==> src/rtl/mask_builder.sv <==
// Accumulates a set of entry indices into a bit mask, then holds the completed
// mask (with distinct-bit count and duplicate/out-of-range flags) until consumed.
module mask_builder #(
    parameter  int NENTRIES = 8,
    localparam int IDXW     = $clog2(NENTRIES)
) (
    input  logic                clk,
    input  logic                rst,
    input  logic                in_valid,
    output logic                in_ready,
    input  logic [IDXW-1:0]     in_idx,
    input  logic                in_last,
    output logic                out_valid,
    input  logic                out_ready,
    output logic [NENTRIES-1:0] out_mask,
    output logic [IDXW:0]       out_count,
    output logic                out_dup,
    output logic                out_oob
);

    localparam int                CW  = IDXW + 1;
    localparam logic [NENTRIES-1:0] ONE = NENTRIES'(1);

    typedef enum logic {
        ACCUM = 1'b0,
        HOLD  = 1'b1
    } state_t;

    state_t              state;
    state_t              state_next;
    logic [NENTRIES-1:0] mask;
    logic [CW-1:0]       count;
    logic                dup;
    logic                oob;

    logic                accept;
    logic                handshake;
    logic                in_range;
    logic [NENTRIES-1:0] hit;
    logic                already;

    // NOTE: every register here is cleared by the asynchronous reset so that
    // the outputs read zero as soon as rst rises, without waiting for a clock.
    always_ff @(posedge clk or posedge rst) begin
        if (rst) begin
            state <= ACCUM;
        end else begin
            state <= state_next;
        end
    end

    // NOTE: combinational blocks assign a default first so no latch is inferred.
    always_comb begin
        state_next = state;
        case (state)
            ACCUM:   if (in_valid && in_last) state_next = HOLD;
            HOLD:    if (out_ready)           state_next = ACCUM;
            default: state_next = ACCUM;
        endcase
    end

    // Handshake outputs decode the registered state only.
    always_comb begin
        in_ready  = (state == ACCUM);
        out_valid = (state == HOLD);
    end

    assign accept    = in_valid && in_ready;
    assign handshake = out_valid && out_ready;

    // Shifting past the top of the mask yields zero, so an out-of-range index
    // never touches a mask bit and never reads one as already set.
    assign hit     = ONE << in_idx;
    assign already = |(mask & hit);

    generate
        if (NENTRIES == (1 << IDXW)) begin : g_pow2
            assign in_range = 1'b1;
        end else begin : g_npow2
            localparam logic [IDXW:0] LIMIT = CW'(NENTRIES);
            assign in_range = {1'b0, in_idx} < LIMIT;
        end
    endgenerate

    // NOTE: sequential state uses non-blocking assignments so every register
    // samples pre-edge values and simulation matches the synthesized flops.
    always_ff @(posedge clk or posedge rst) begin
        if (rst) begin
            mask  <= '0;
            count <= '0;
            dup   <= 1'b0;
            oob   <= 1'b0;
        end else if (handshake) begin
            mask  <= '0;
            count <= '0;
            dup   <= 1'b0;
            oob   <= 1'b0;
        end else if (accept) begin
            if (!in_range) begin
                oob <= 1'b1;
            end else if (already) begin
                dup <= 1'b1;
            end else begin
                mask  <= mask | hit;
                count <= count + CW'(1);
            end
        end
    end

    assign out_mask  = mask;
    assign out_count = count;
    assign out_dup   = dup;
    assign out_oob   = oob;

endmodule

==> config.mk <==
export PLATFORM = ihp-sg13g2
export DESIGN_NAME = mask_builder
export DESIGN_NICKNAME = d
export VERILOG_FILES = /design/src/rtl/mask_builder.sv
export SDC_FILE = /design/constraint.sdc
export NUM_CORES = 1
export LEC_CHECK = 0
export BUFFER_PORTS_ARGS = -buffer_cell sg13g2_buf_1
export CAP_MARGIN = 25
export CELL_PAD_IN_SITES_DETAIL_PLACEMENT = 1
export CELL_PAD_IN_SITES_GLOBAL_PLACEMENT = 1
export CORE_AREA = 35 35 98 101
export DETAILED_ROUTE_END_ITERATION = 10
export DIE_AREA = 0 0 133 136
export GPL_TIMING_DRIVEN = 0
export PLACE_DENSITY_LB_ADDON = 0.1
export SLEW_MARGIN = 20
export SYNTH_ARGS = -nofsm -noshare
export SYNTH_HDL_FRONTEND = slang
export SYNTH_SLANG_ARGS = --single-unit
==> constraint.sdc <==
create_clock -name clk -period 1.55 [get_ports clk]
set_input_delay 0.31 -clock clk [delete_from_list [all_inputs] [get_ports clk]]
set_output_delay 0.31 -clock clk [all_outputs]
set_load 0.02 [all_outputs]
==> impl_results.md, run 1 <==
- Crit-path cells: buf_8 -> buf_1 -> mux2_1 -> a221oi_1 -> or2_1 -> buf_4 -> nand4_1 -> mux2_1
- Top Ports: 24
- Clk pin slew, worst setup/hold paths: 0.07 ns
- CTS tree: done
- Placed instance count: 112
- Root Buffer: buf_2
- Bufs and invs on worst path: 3
- Leakage dissipation: 133 nW
- CTS-repair resized insts: 0
- Tapcells: 0
- Synth Net Count: 94
- Die Span Y: 136 um
- Clk buf depth: 2
- Final core utilization: 41.7%
- CP Class: in2reg
- Area of the multi-input gates: 544 um^2
- CP arrival: 1.49 ns
- Share of cells above drive strength 1: 4.31%
- Largest delay contributor family on the critical path: multiplexers
- Min cycle time layout: 1.43 ns
- Synth Register Bits: 14
- Hold buffer count at CTS: 0
- Area after DPL: 1550 um^2
- Netlist cell types: 22
- Initial Util: 35.8%
- CP required: 1.61 ns
- WL final: 3.20 mm
- Synth Warn #: 1
- Final hold vios: 0
- Final net count: 126
- Area grow syn2layout: 16.4%
- Avg Cell Area, Syn: 15.8 um^2
- Most common cell after layout, fill and taps aside: buf_1
- Endpoints failing setup: 0
- Filler cells: 290
- Non-filler instance count after layout: 116
- Critical Path Fanout Max: 8
- Post-DRT Antenna Nets: 0
- Vias in the first global route: 735
- Relative slew slack: 88.5%
- Drt drc: 0
- Initial antenna violation count: 0
- PD cells: 599 nW/um^2
- Mapped cell area: 1360 um^2
- Slew @ Worst Pin: 0.289 ns
- Row Count: 16
- Hold/Removal Path Class: reg2reg
- Die area: 18100 um^2
- Drt wl/cell: 27.6 um
- Number of diodes: 0
- Initial DRC count: 33
- Hold slack final: 0.311 ns
- Largest net degree at the start of global routing: 9
- Port buffer count: 21
- Design area: 1580 um^2
- Crit. End Element: flop
- Gpl congestion: 0.486
- Commonest cells after routing, fill and taps aside: buf_1 (29), dfrbpq_1 (14), inv_1 (13)
- RSZ-0062 raised after global routing: no
- Worst-Skew Late Latency: 0.17 ns
- Sequential-to-total area share from yosys stat: 50.4%
- DRT Pass-1 Iters: 3
- Setup Fix Bufs, Post-CTS: 0
- HPWL Detailed: 2.76 mm
- CP most frequent cell: mux2_1
- Pins Over Slew Limit: 0
- CP Launch Type: input pin
- Worst Slack Setup Final: 0.124 ns
- CTS Buf Count: 3
- Htree depth: 1
- Max-fanout violation count: 0
- Core Box Area: 3800 um^2
- # clock sinks: 14
- Register area: 686 um^2
- Layout Skew: 0.000871 ns
- Vias per std cell: 5.83
- Maximum vdd drop: 6.30 mV
- Status: finished clean
- Cell count after synthesis: 86
- Crit path largest cell delay: 0.24 ns
- Total of max-cap violations: 0
- Period Utilization, post-route: 92.0%
- Die Width: 133 um
- Total GRT Usage: 2.56%
- Pre-CTS setup slack: -0.141 ns
- Global-route wire length before repair: 4.96 mm
- DR vias: 676
- Max Freq: 701 MHz
- Crit-path slowest cell: a221oi_1
- Grt total ovfl: 0
layer usage:
metal | share of wire, % | global-route usage (%) | wire length, um
Metal4 | 0.22 | 0 | 7
Metal5 | 0 | 0 | 0
Metal2 | 53 | 6.03 | 1710
Metal3 | 46 | 4.40 | 1480
layout make-up:
class / count / area share [%]
buffer: 4 / 3.32
clock buffer: 3 / 1.72
inverter: 13 / 4.47
multi-input combinational: 54 / 34.4
sequential: 14 / 43.3
tie: 1 / 0.458
timing repair buffer: 27 / 12.4
registers in the layout (all words and copies together) (netlist names):
name       count
out_dup        1
out_valid      1
out_count      4
out_mask       8
stage by stage:
step	TNS, ns	power [mW]
2_1_floorplan	0	0.773
3_3_place_gp	0	0.856
3_5_place_dp	-0.237	0.863
4_1_cts	0	0.965
5_1_grt	0	1.00
6_report	0	0.949
worst paths after layout:
kind                                              start                  endpoint  slack (ns)  cells after the start
worst min register to register  out_mask[6]$_DFFE_PP0P_   out_mask[6]$_DFFE_PP0P_        0.31                      2
worst max register to register  out_mask[7]$_DFFE_PP0P_  out_count[1]$_DFFE_PP0P_        0.34                      6
min in group asynchronous                           rst  out_count[2]$_DFFE_PP0P_        0.54                      3
max in group asynchronous                           rst       out_dup$_DFFE_PP0P_        0.94                      3
worst min-delay path            out_mask[6]$_DFFE_PP0P_   out_mask[6]$_DFFE_PP0P_        0.31                      2
worst max-delay path                          in_idx[2]  out_count[1]$_DFFE_PP0P_        0.12                      8
worst register-to-register path: cells and delay by family (launching register included):
family	cells	stage delay (ns)
buffers and inverters	1	0.10
AND/OR/NAND/NOR	2	0.26
flip-flops	1	0.21
multiplexers	2	0.28
AO/OA/AOI/OAI	1	0.24
cell usage after synthesis:
cell type  number  area [um^2]
dfrbpq_1       14          686
inv_1          13         70.8
nor2_1         12         87.1
a21oi_1         7         63.5
mux2_1          5         90.7
nand4_1         4         43.5
a21o_1          3         38.1
nand2_1         3         21.8
nand3_1         3         27.2
o21ai_1         3         27.2
a221oi_1        2         29.0
a22oi_1         2         21.7
buf_1           2         14.5
nor2b_1         2         18.1
nor3_1          2         18.1
nor4_1          2         21.8
or2_1           2         18.1
and2_1          1         9.07
buf_4           1         14.5
buf_8           1         23.6
nand2b_1        1         9.07
tielo           1         7.26
logic make-up after synthesis:
family          after synthesis  synth area share (%)
simple gates                 32                  20.1
flops                        14                  50.4
buf+inv                      17                  9.07
other cells                   1                 0.533
mux                           5                  6.67
compound gates               17                  13.2
power by group:
group	internal [mW]	switching (mW)
sequential	0.588	0.0302
clock	0.0390	0.0674
combinational	0.0841	0.141
total	0.711	0.238
No activity file was read; power rests on OpenSTA's default activity.
==> inputs of run 2 (changes only) <==
CELL_PAD_IN_SITES_GLOBAL_PLACEMENT = 2   (was 1)
CORE_AREA = unset   (was 35 35 98 101)
CORE_MARGIN = 35   (was unset)
CORE_UTILIZATION = 32   (was unset)
DIE_AREA = unset   (was 0 0 133 136)
==> run 2 against run 1 <==
Net effect:
- final area increased by 0.46%
- utilization decreased by 1.0 points
- via count decreased by 5.6%
- largest power group unchanged
- clock skew increased by 0.00075 ns
- largest cell class unchanged
- cell count increased by 0.86%
- global-route usage about the same
- non-clock buffer count increased by 1
- first-iteration DRC count decreased by 21%
- wire length increased by 3.2%
- worst setup slack got worse by 0.027 ns
- total power increased by 0.58%
==> impl_results.md, run 2 (same netlist as run 1, synthesis figures left out) <==
- Status: finished clean
- Initial DRC count: 26
- Drt wl/cell: 28.2 um
- Final hold vios: 0
- RR Startpoint: out_mask[3]$_DFFE_PP0P_
- Final core utilization: 40.6%
- Die Width: 135 um
- Hold_sp: out_mask[6]$_DFFE_PP0P_
- Die Span Y: 135 um
- Drt drc: 0
- Most common cell after layout, fill and taps aside: buf_1
- Metal3 usage: 4.09%
- Largest net degree at the start of global routing: 9
- Gpl congestion: 0.491
- CTS Buf Count: 3
- Grt total ovfl: 0
- Die area: 18300 um^2
- Period Utilization, post-route: 93.8%
- Relative slew slack: 89.6%
- Slew @ Worst Pin: 0.262 ns
- HPWL Detailed: 2.80 mm
- Clk pin slew, worst setup/hold paths: 0.08 ns
- P_sw: 243 uW
- Min cycle time layout: 1.45 ns
- Top Ports: 24
- Grt Metal2 use: 6.26%
- Number of diodes: 0
- Initial antenna violation count: 0
- Total GRT Usage: 2.53%
- Final net count: 127
- Max reg flops: 8
- Filler cells: 297
- Root Buffer: buf_2
- WL Metal2: 1.81 mm
- Pins Over Slew Limit: 0
- Critical Path Fanout Max: 8
- Commonest cells after routing, fill and taps aside: buf_1 (30), dfrbpq_1 (14), inv_1 (13)
- Vias in the first global route: 724
- Metal4 routed WL: 0 um
- Layout Skew: 0.00162 ns
- Port buffer count: 21
- Worst-Skew Late Latency: 0.17 ns
- Total of max-cap violations: 0
- Clk buf depth: 2
- Global-route wire length before repair: 4.97 mm
- Internal Power: 711 uW
- Leakage dissipation: 139 nW
- Htree depth: 1
- Sequential cell fraction of total power: 64.5%
- DR vias: 638
- Setup Fix Bufs, Post-CTS: 0
- Max-fanout violation count: 0
- Share of cells above drive strength 1: 4.27%
- WL final: 3.31 mm
- Core Box Area: 3920 um^2
- Tapcells: 0
- CTS-repair resized insts: 0
- Metal4 Use GR: 0%
- CTS tree: done
- Hold/Removal Path Class: reg2reg
- Vias per std cell: 5.45
- Hold buffer count at CTS: 0
- CP Launch Type: input pin
- Worst Slack Setup Final: 0.0967 ns
- Comb pwr share: 24.1%
- Sw frac: 25.5%
- Crit. End Element: flop
- DRT Pass-1 Iters: 3
- Endpoints failing setup: 0
- CP arrival: 1.52 ns
- Placed instance count: 112
- PD cells: 600 nW/um^2
- Pre-CTS setup slack: -0.132 ns
- Row Count: 16
- Initial Util: 34.7%
- Layer with the highest usage: Metal2
- Post-DRT Antenna Nets: 0
- # clock sinks: 14
- Crit. Startpoint: in_idx[2]
- CP required: 1.61 ns
- Total negative slack: 0 ns
- Maximum vdd drop: 3.11 mV
- Area grow syn2layout: 16.9%
- CP Class: in2reg
- Max Freq: 688 MHz
- Non-filler instance count after layout: 117
- Final total power: 954 uW
- DR WL Metal3: 1.50 mm
- Clk pwr share: 11.4%
run 2: per-layer routing:
layer	share of wire (%)	vias up
Metal4	0	0
Metal2	55	276
Metal5	0	-
Metal3	45	0
Metal1	-	362
run 2: critical path: stages:
cell,delay (ns)
buf_8,0.05
buf_1,0.16
mux2_1,0.20
a221oi_1,0.23
o21ai_1,0.18
nor4_1,0.19
mux2_1,0.21
run 2: stage by stage:
stage | cell area (um^2) | hold WS [ns]
after detailed placement | 1550 | 0.293
after CTS | 1580 | 0.309
after floorplan | 1360 | 0.331
after global placement | 1510 | 0.289
after global routing | 1590 | 0.322
final | 1590 | 0.309
run 2: power by group through the flow:
stage	sequential, mW	clock [mW]	combinational (mW)
2_1_floorplan	0.668	0	0.104
3_3_place_gp	0.626	0	0.231
3_5_place_dp	0.628	0	0.238
4_1_cts	0.615	0.118	0.240
5_1_grt	0.620	0.128	0.261
6_report	0.615	0.109	0.230
run 2: final timing paths:
path | end | slack (ns) | depth (start not counted)
worst min register to register | out_mask[6]$_DFFE_PP0P_ | 0.31 | 2
worst max register to register | out_count[2]$_DFFE_PP0P_ | 0.32 | 5
max in group asynchronous | out_count[0]$_DFFE_PP0P_ | 0.93 | 3
min in group asynchronous | out_count[1]$_DFFE_PP0P_ | 0.53 | 3
worst min-delay path | out_mask[6]$_DFFE_PP0P_ | 0.31 | 2
worst max-delay path | out_count[2]$_DFFE_PP0P_ | 0.1 | 7
run 2: cell type report:
cell class | instances | area, um^2 | share of cell area (%)
inverter | 13 | 70.8 | 4.45
sequential | 14 | 686 | 43.1
buffer | 4 | 52.6 | 3.31
tie | 1 | 7.26 | 0.456
clock buffer | 3 | 27.2 | 1.71
timing repair buffer | 28 | 203 | 12.8
multi-input combinational | 54 | 544 | 34.2
==> inputs of run 3 (changes only) <==
CTS_BUF_LIST = sg13g2_buf_16   (was unset)
CTS_CLUSTER_DIAMETER = 120   (was unset)
==> run 3 against run 2 <==
Net effect:
- first-iteration DRC count is 19% lower
- combinational power hardly changed
- clock power grew to 3.5 times the previous value
- largest power group unchanged
==> impl_results.md, run 3 (same netlist as run 1, synthesis figures left out) <==
- Max-fanout violation count: 0
- Hold-critical path depth: 2
- Die area: 18300 um^2
- CP Launch Type: input pin
- HPWL Detailed: 2.80 mm
- Final core utilization: 43.6%
- Row Count: 16
- Critical Path Fanout Max: 8
- Initial antenna violation count: 0
- CTS Buf Count: 3
- Crit. End Element: flop
- Vias per std cell: 5.55
- # clock sinks: 14
- Number of diodes: 0
- Status: finished clean
- Reg2Reg Depth: 5
- PD cells: 723 nW/um^2
- Hold/Removal Path Class: reg2reg
- Initial Util: 34.7%
- DR vias: 655
- CTS tree: done
- Htree depth: 1
- CP Class: in2reg
- Vias in the first global route: 732
- DRT Pass-1 Iters: 3
- Post-DRT Antenna Nets: 0
- Root Buffer: buf_16
- Die Width: 135 um
- Clk pin slew, worst setup/hold paths: 0.02 ns
- Share of cells above drive strength 1: 5.08%
- Design area: 1710 um^2
- Drt wl/cell: 28.4 um
- Die Span Y: 135 um
- Hold Path End: out_mask[6]$_DFFE_PP0P_
- Min cycle time layout: 1.43 ns
- Maximum vdd drop: 3.73 mV
- Area after DPL: 1550 um^2
- Port buffer count: 21
- Largest net degree at the start of global routing: 9
- Grt total ovfl: 0
- Final hold vios: 0
- Period Utilization, post-route: 92.3%
- CP required: 1.55 ns
- Final net count: 128
- Reg2Reg Capture Point: out_count[2]$_DFFE_PP0P_
- Slew @ Worst Pin: 0.270 ns
- Hold_sp: out_mask[6]$_DFFE_PP0P_
- Leakage dissipation: 135 nW
- Global-route wire length before repair: 5.08 mm
- Tapcells: 0
- CP arrival: 1.43 ns
- Area grow syn2layout: 25.6%
- Total of max-cap violations: 0
- Max reg flops: 8
- Gpl congestion: 0.491
- Hold buffer count at CTS: 0
- Max Freq: 699 MHz
- Drt drc: 0
- R2r setup slk: 0.36 ns
- Clk buf depth: 2
- Commonest cells after routing, fill and taps aside: buf_1 (30), dfrbpq_1 (14), inv_1 (13)
- Pins Over Slew Limit: 0
- Endpoints failing setup: 0
- Initial DRC count: 21
- Most common cell after layout, fill and taps aside: buf_1
- RR Startpoint: out_mask[3]$_DFFE_PP0P_
- Core Box Area: 3920 um^2
- Total GRT Usage: 2.63%
- Top Ports: 24
- Layout Skew: 0.000858 ns
- Relative slew slack: 89.2%
- Worst-Skew Late Latency: 0.12 ns
- WL final: 3.35 mm
-- run 3: final cells by class --
type	instances	area (um^2)
Buffer	4	52.6
Inverter	13	70.8
Timing Repair Buffer	29	212
Clock buffer	3	136
Multi-Input combinational cell	54	544
Sequential cell	14	686
Fill cell	290	2210
Tie cell	1	7.26
-- run 3: worst max path at each step --
stage	slack [ns]	to	startpoint
after global placement	0.03	out_count[2]$_DFFE_PP0P_	in_idx[1]
after CTS	0.04	out_count[2]$_DFFE_PP0P_	in_idx[2]
after floorplan	0.23	out_count[2]$_DFFE_PP0P_	in_idx[2]
after global routing	-0.007	out_count[1]$_DFFE_PP0P_	in_idx[1]
after detailed placement	-0.13	out_count[2]$_DFFE_PP0P_	in_idx[2]
final	0.12	out_count[2]$_DFFE_PP0P_	in_idx[1]
-- run 3: timing repair --
item / in CTS / in global routing
cloned: 0 / 0
resized for setup: 0 / 1
endpoints found under the hold margin: 0 / 0
setup endpoints to repair: 1 / 5
pin swaps: 1 / 3
setup buffers: 1 / 2
-- run 3: stage by stage --
stage          cells  worst slack (ns)  hold slack, ns  TNS [ns]  total power, mW
6_report         118             0.119           0.295         0             1.24
5_1_grt          118          -0.00669           0.317   -0.0109             1.29
4_1_cts          116            0.0416           0.299         0             1.25
3_5_place_dp     112            -0.132           0.293    -0.201            0.866
3_3_place_gp     107            0.0318           0.289         0            0.856
2_1_floorplan     86             0.230           0.331         0            0.773
-- run 3: power breakdown --
| group | switching (mW) | total [mW] | internal, mW |
|---|---|---|---|
| clock | 0.100 | 0.382 | 0.282 |
| combinational | 0.145 | 0.231 | 0.0860 |
| sequential | 0.0287 | 0.623 | 0.594 |
-- run 3: critical path, cell delays in order --
cell and delay (ns):
buf_1 0.07, buf_1 0.09, buf_1 0.16, a221oi_1 0.26
o21ai_1 0.16, nor4_1 0.18, mux2_1 0.20
-- run 3: per-layer routing --
metal,wire length (um),vias to the layer above,track usage (%)
Metal1,-,366,-
Metal3,1540,2,4.27
Metal2,1810,287,6.48
Metal4,4,0,0
Metal5,0,-,0
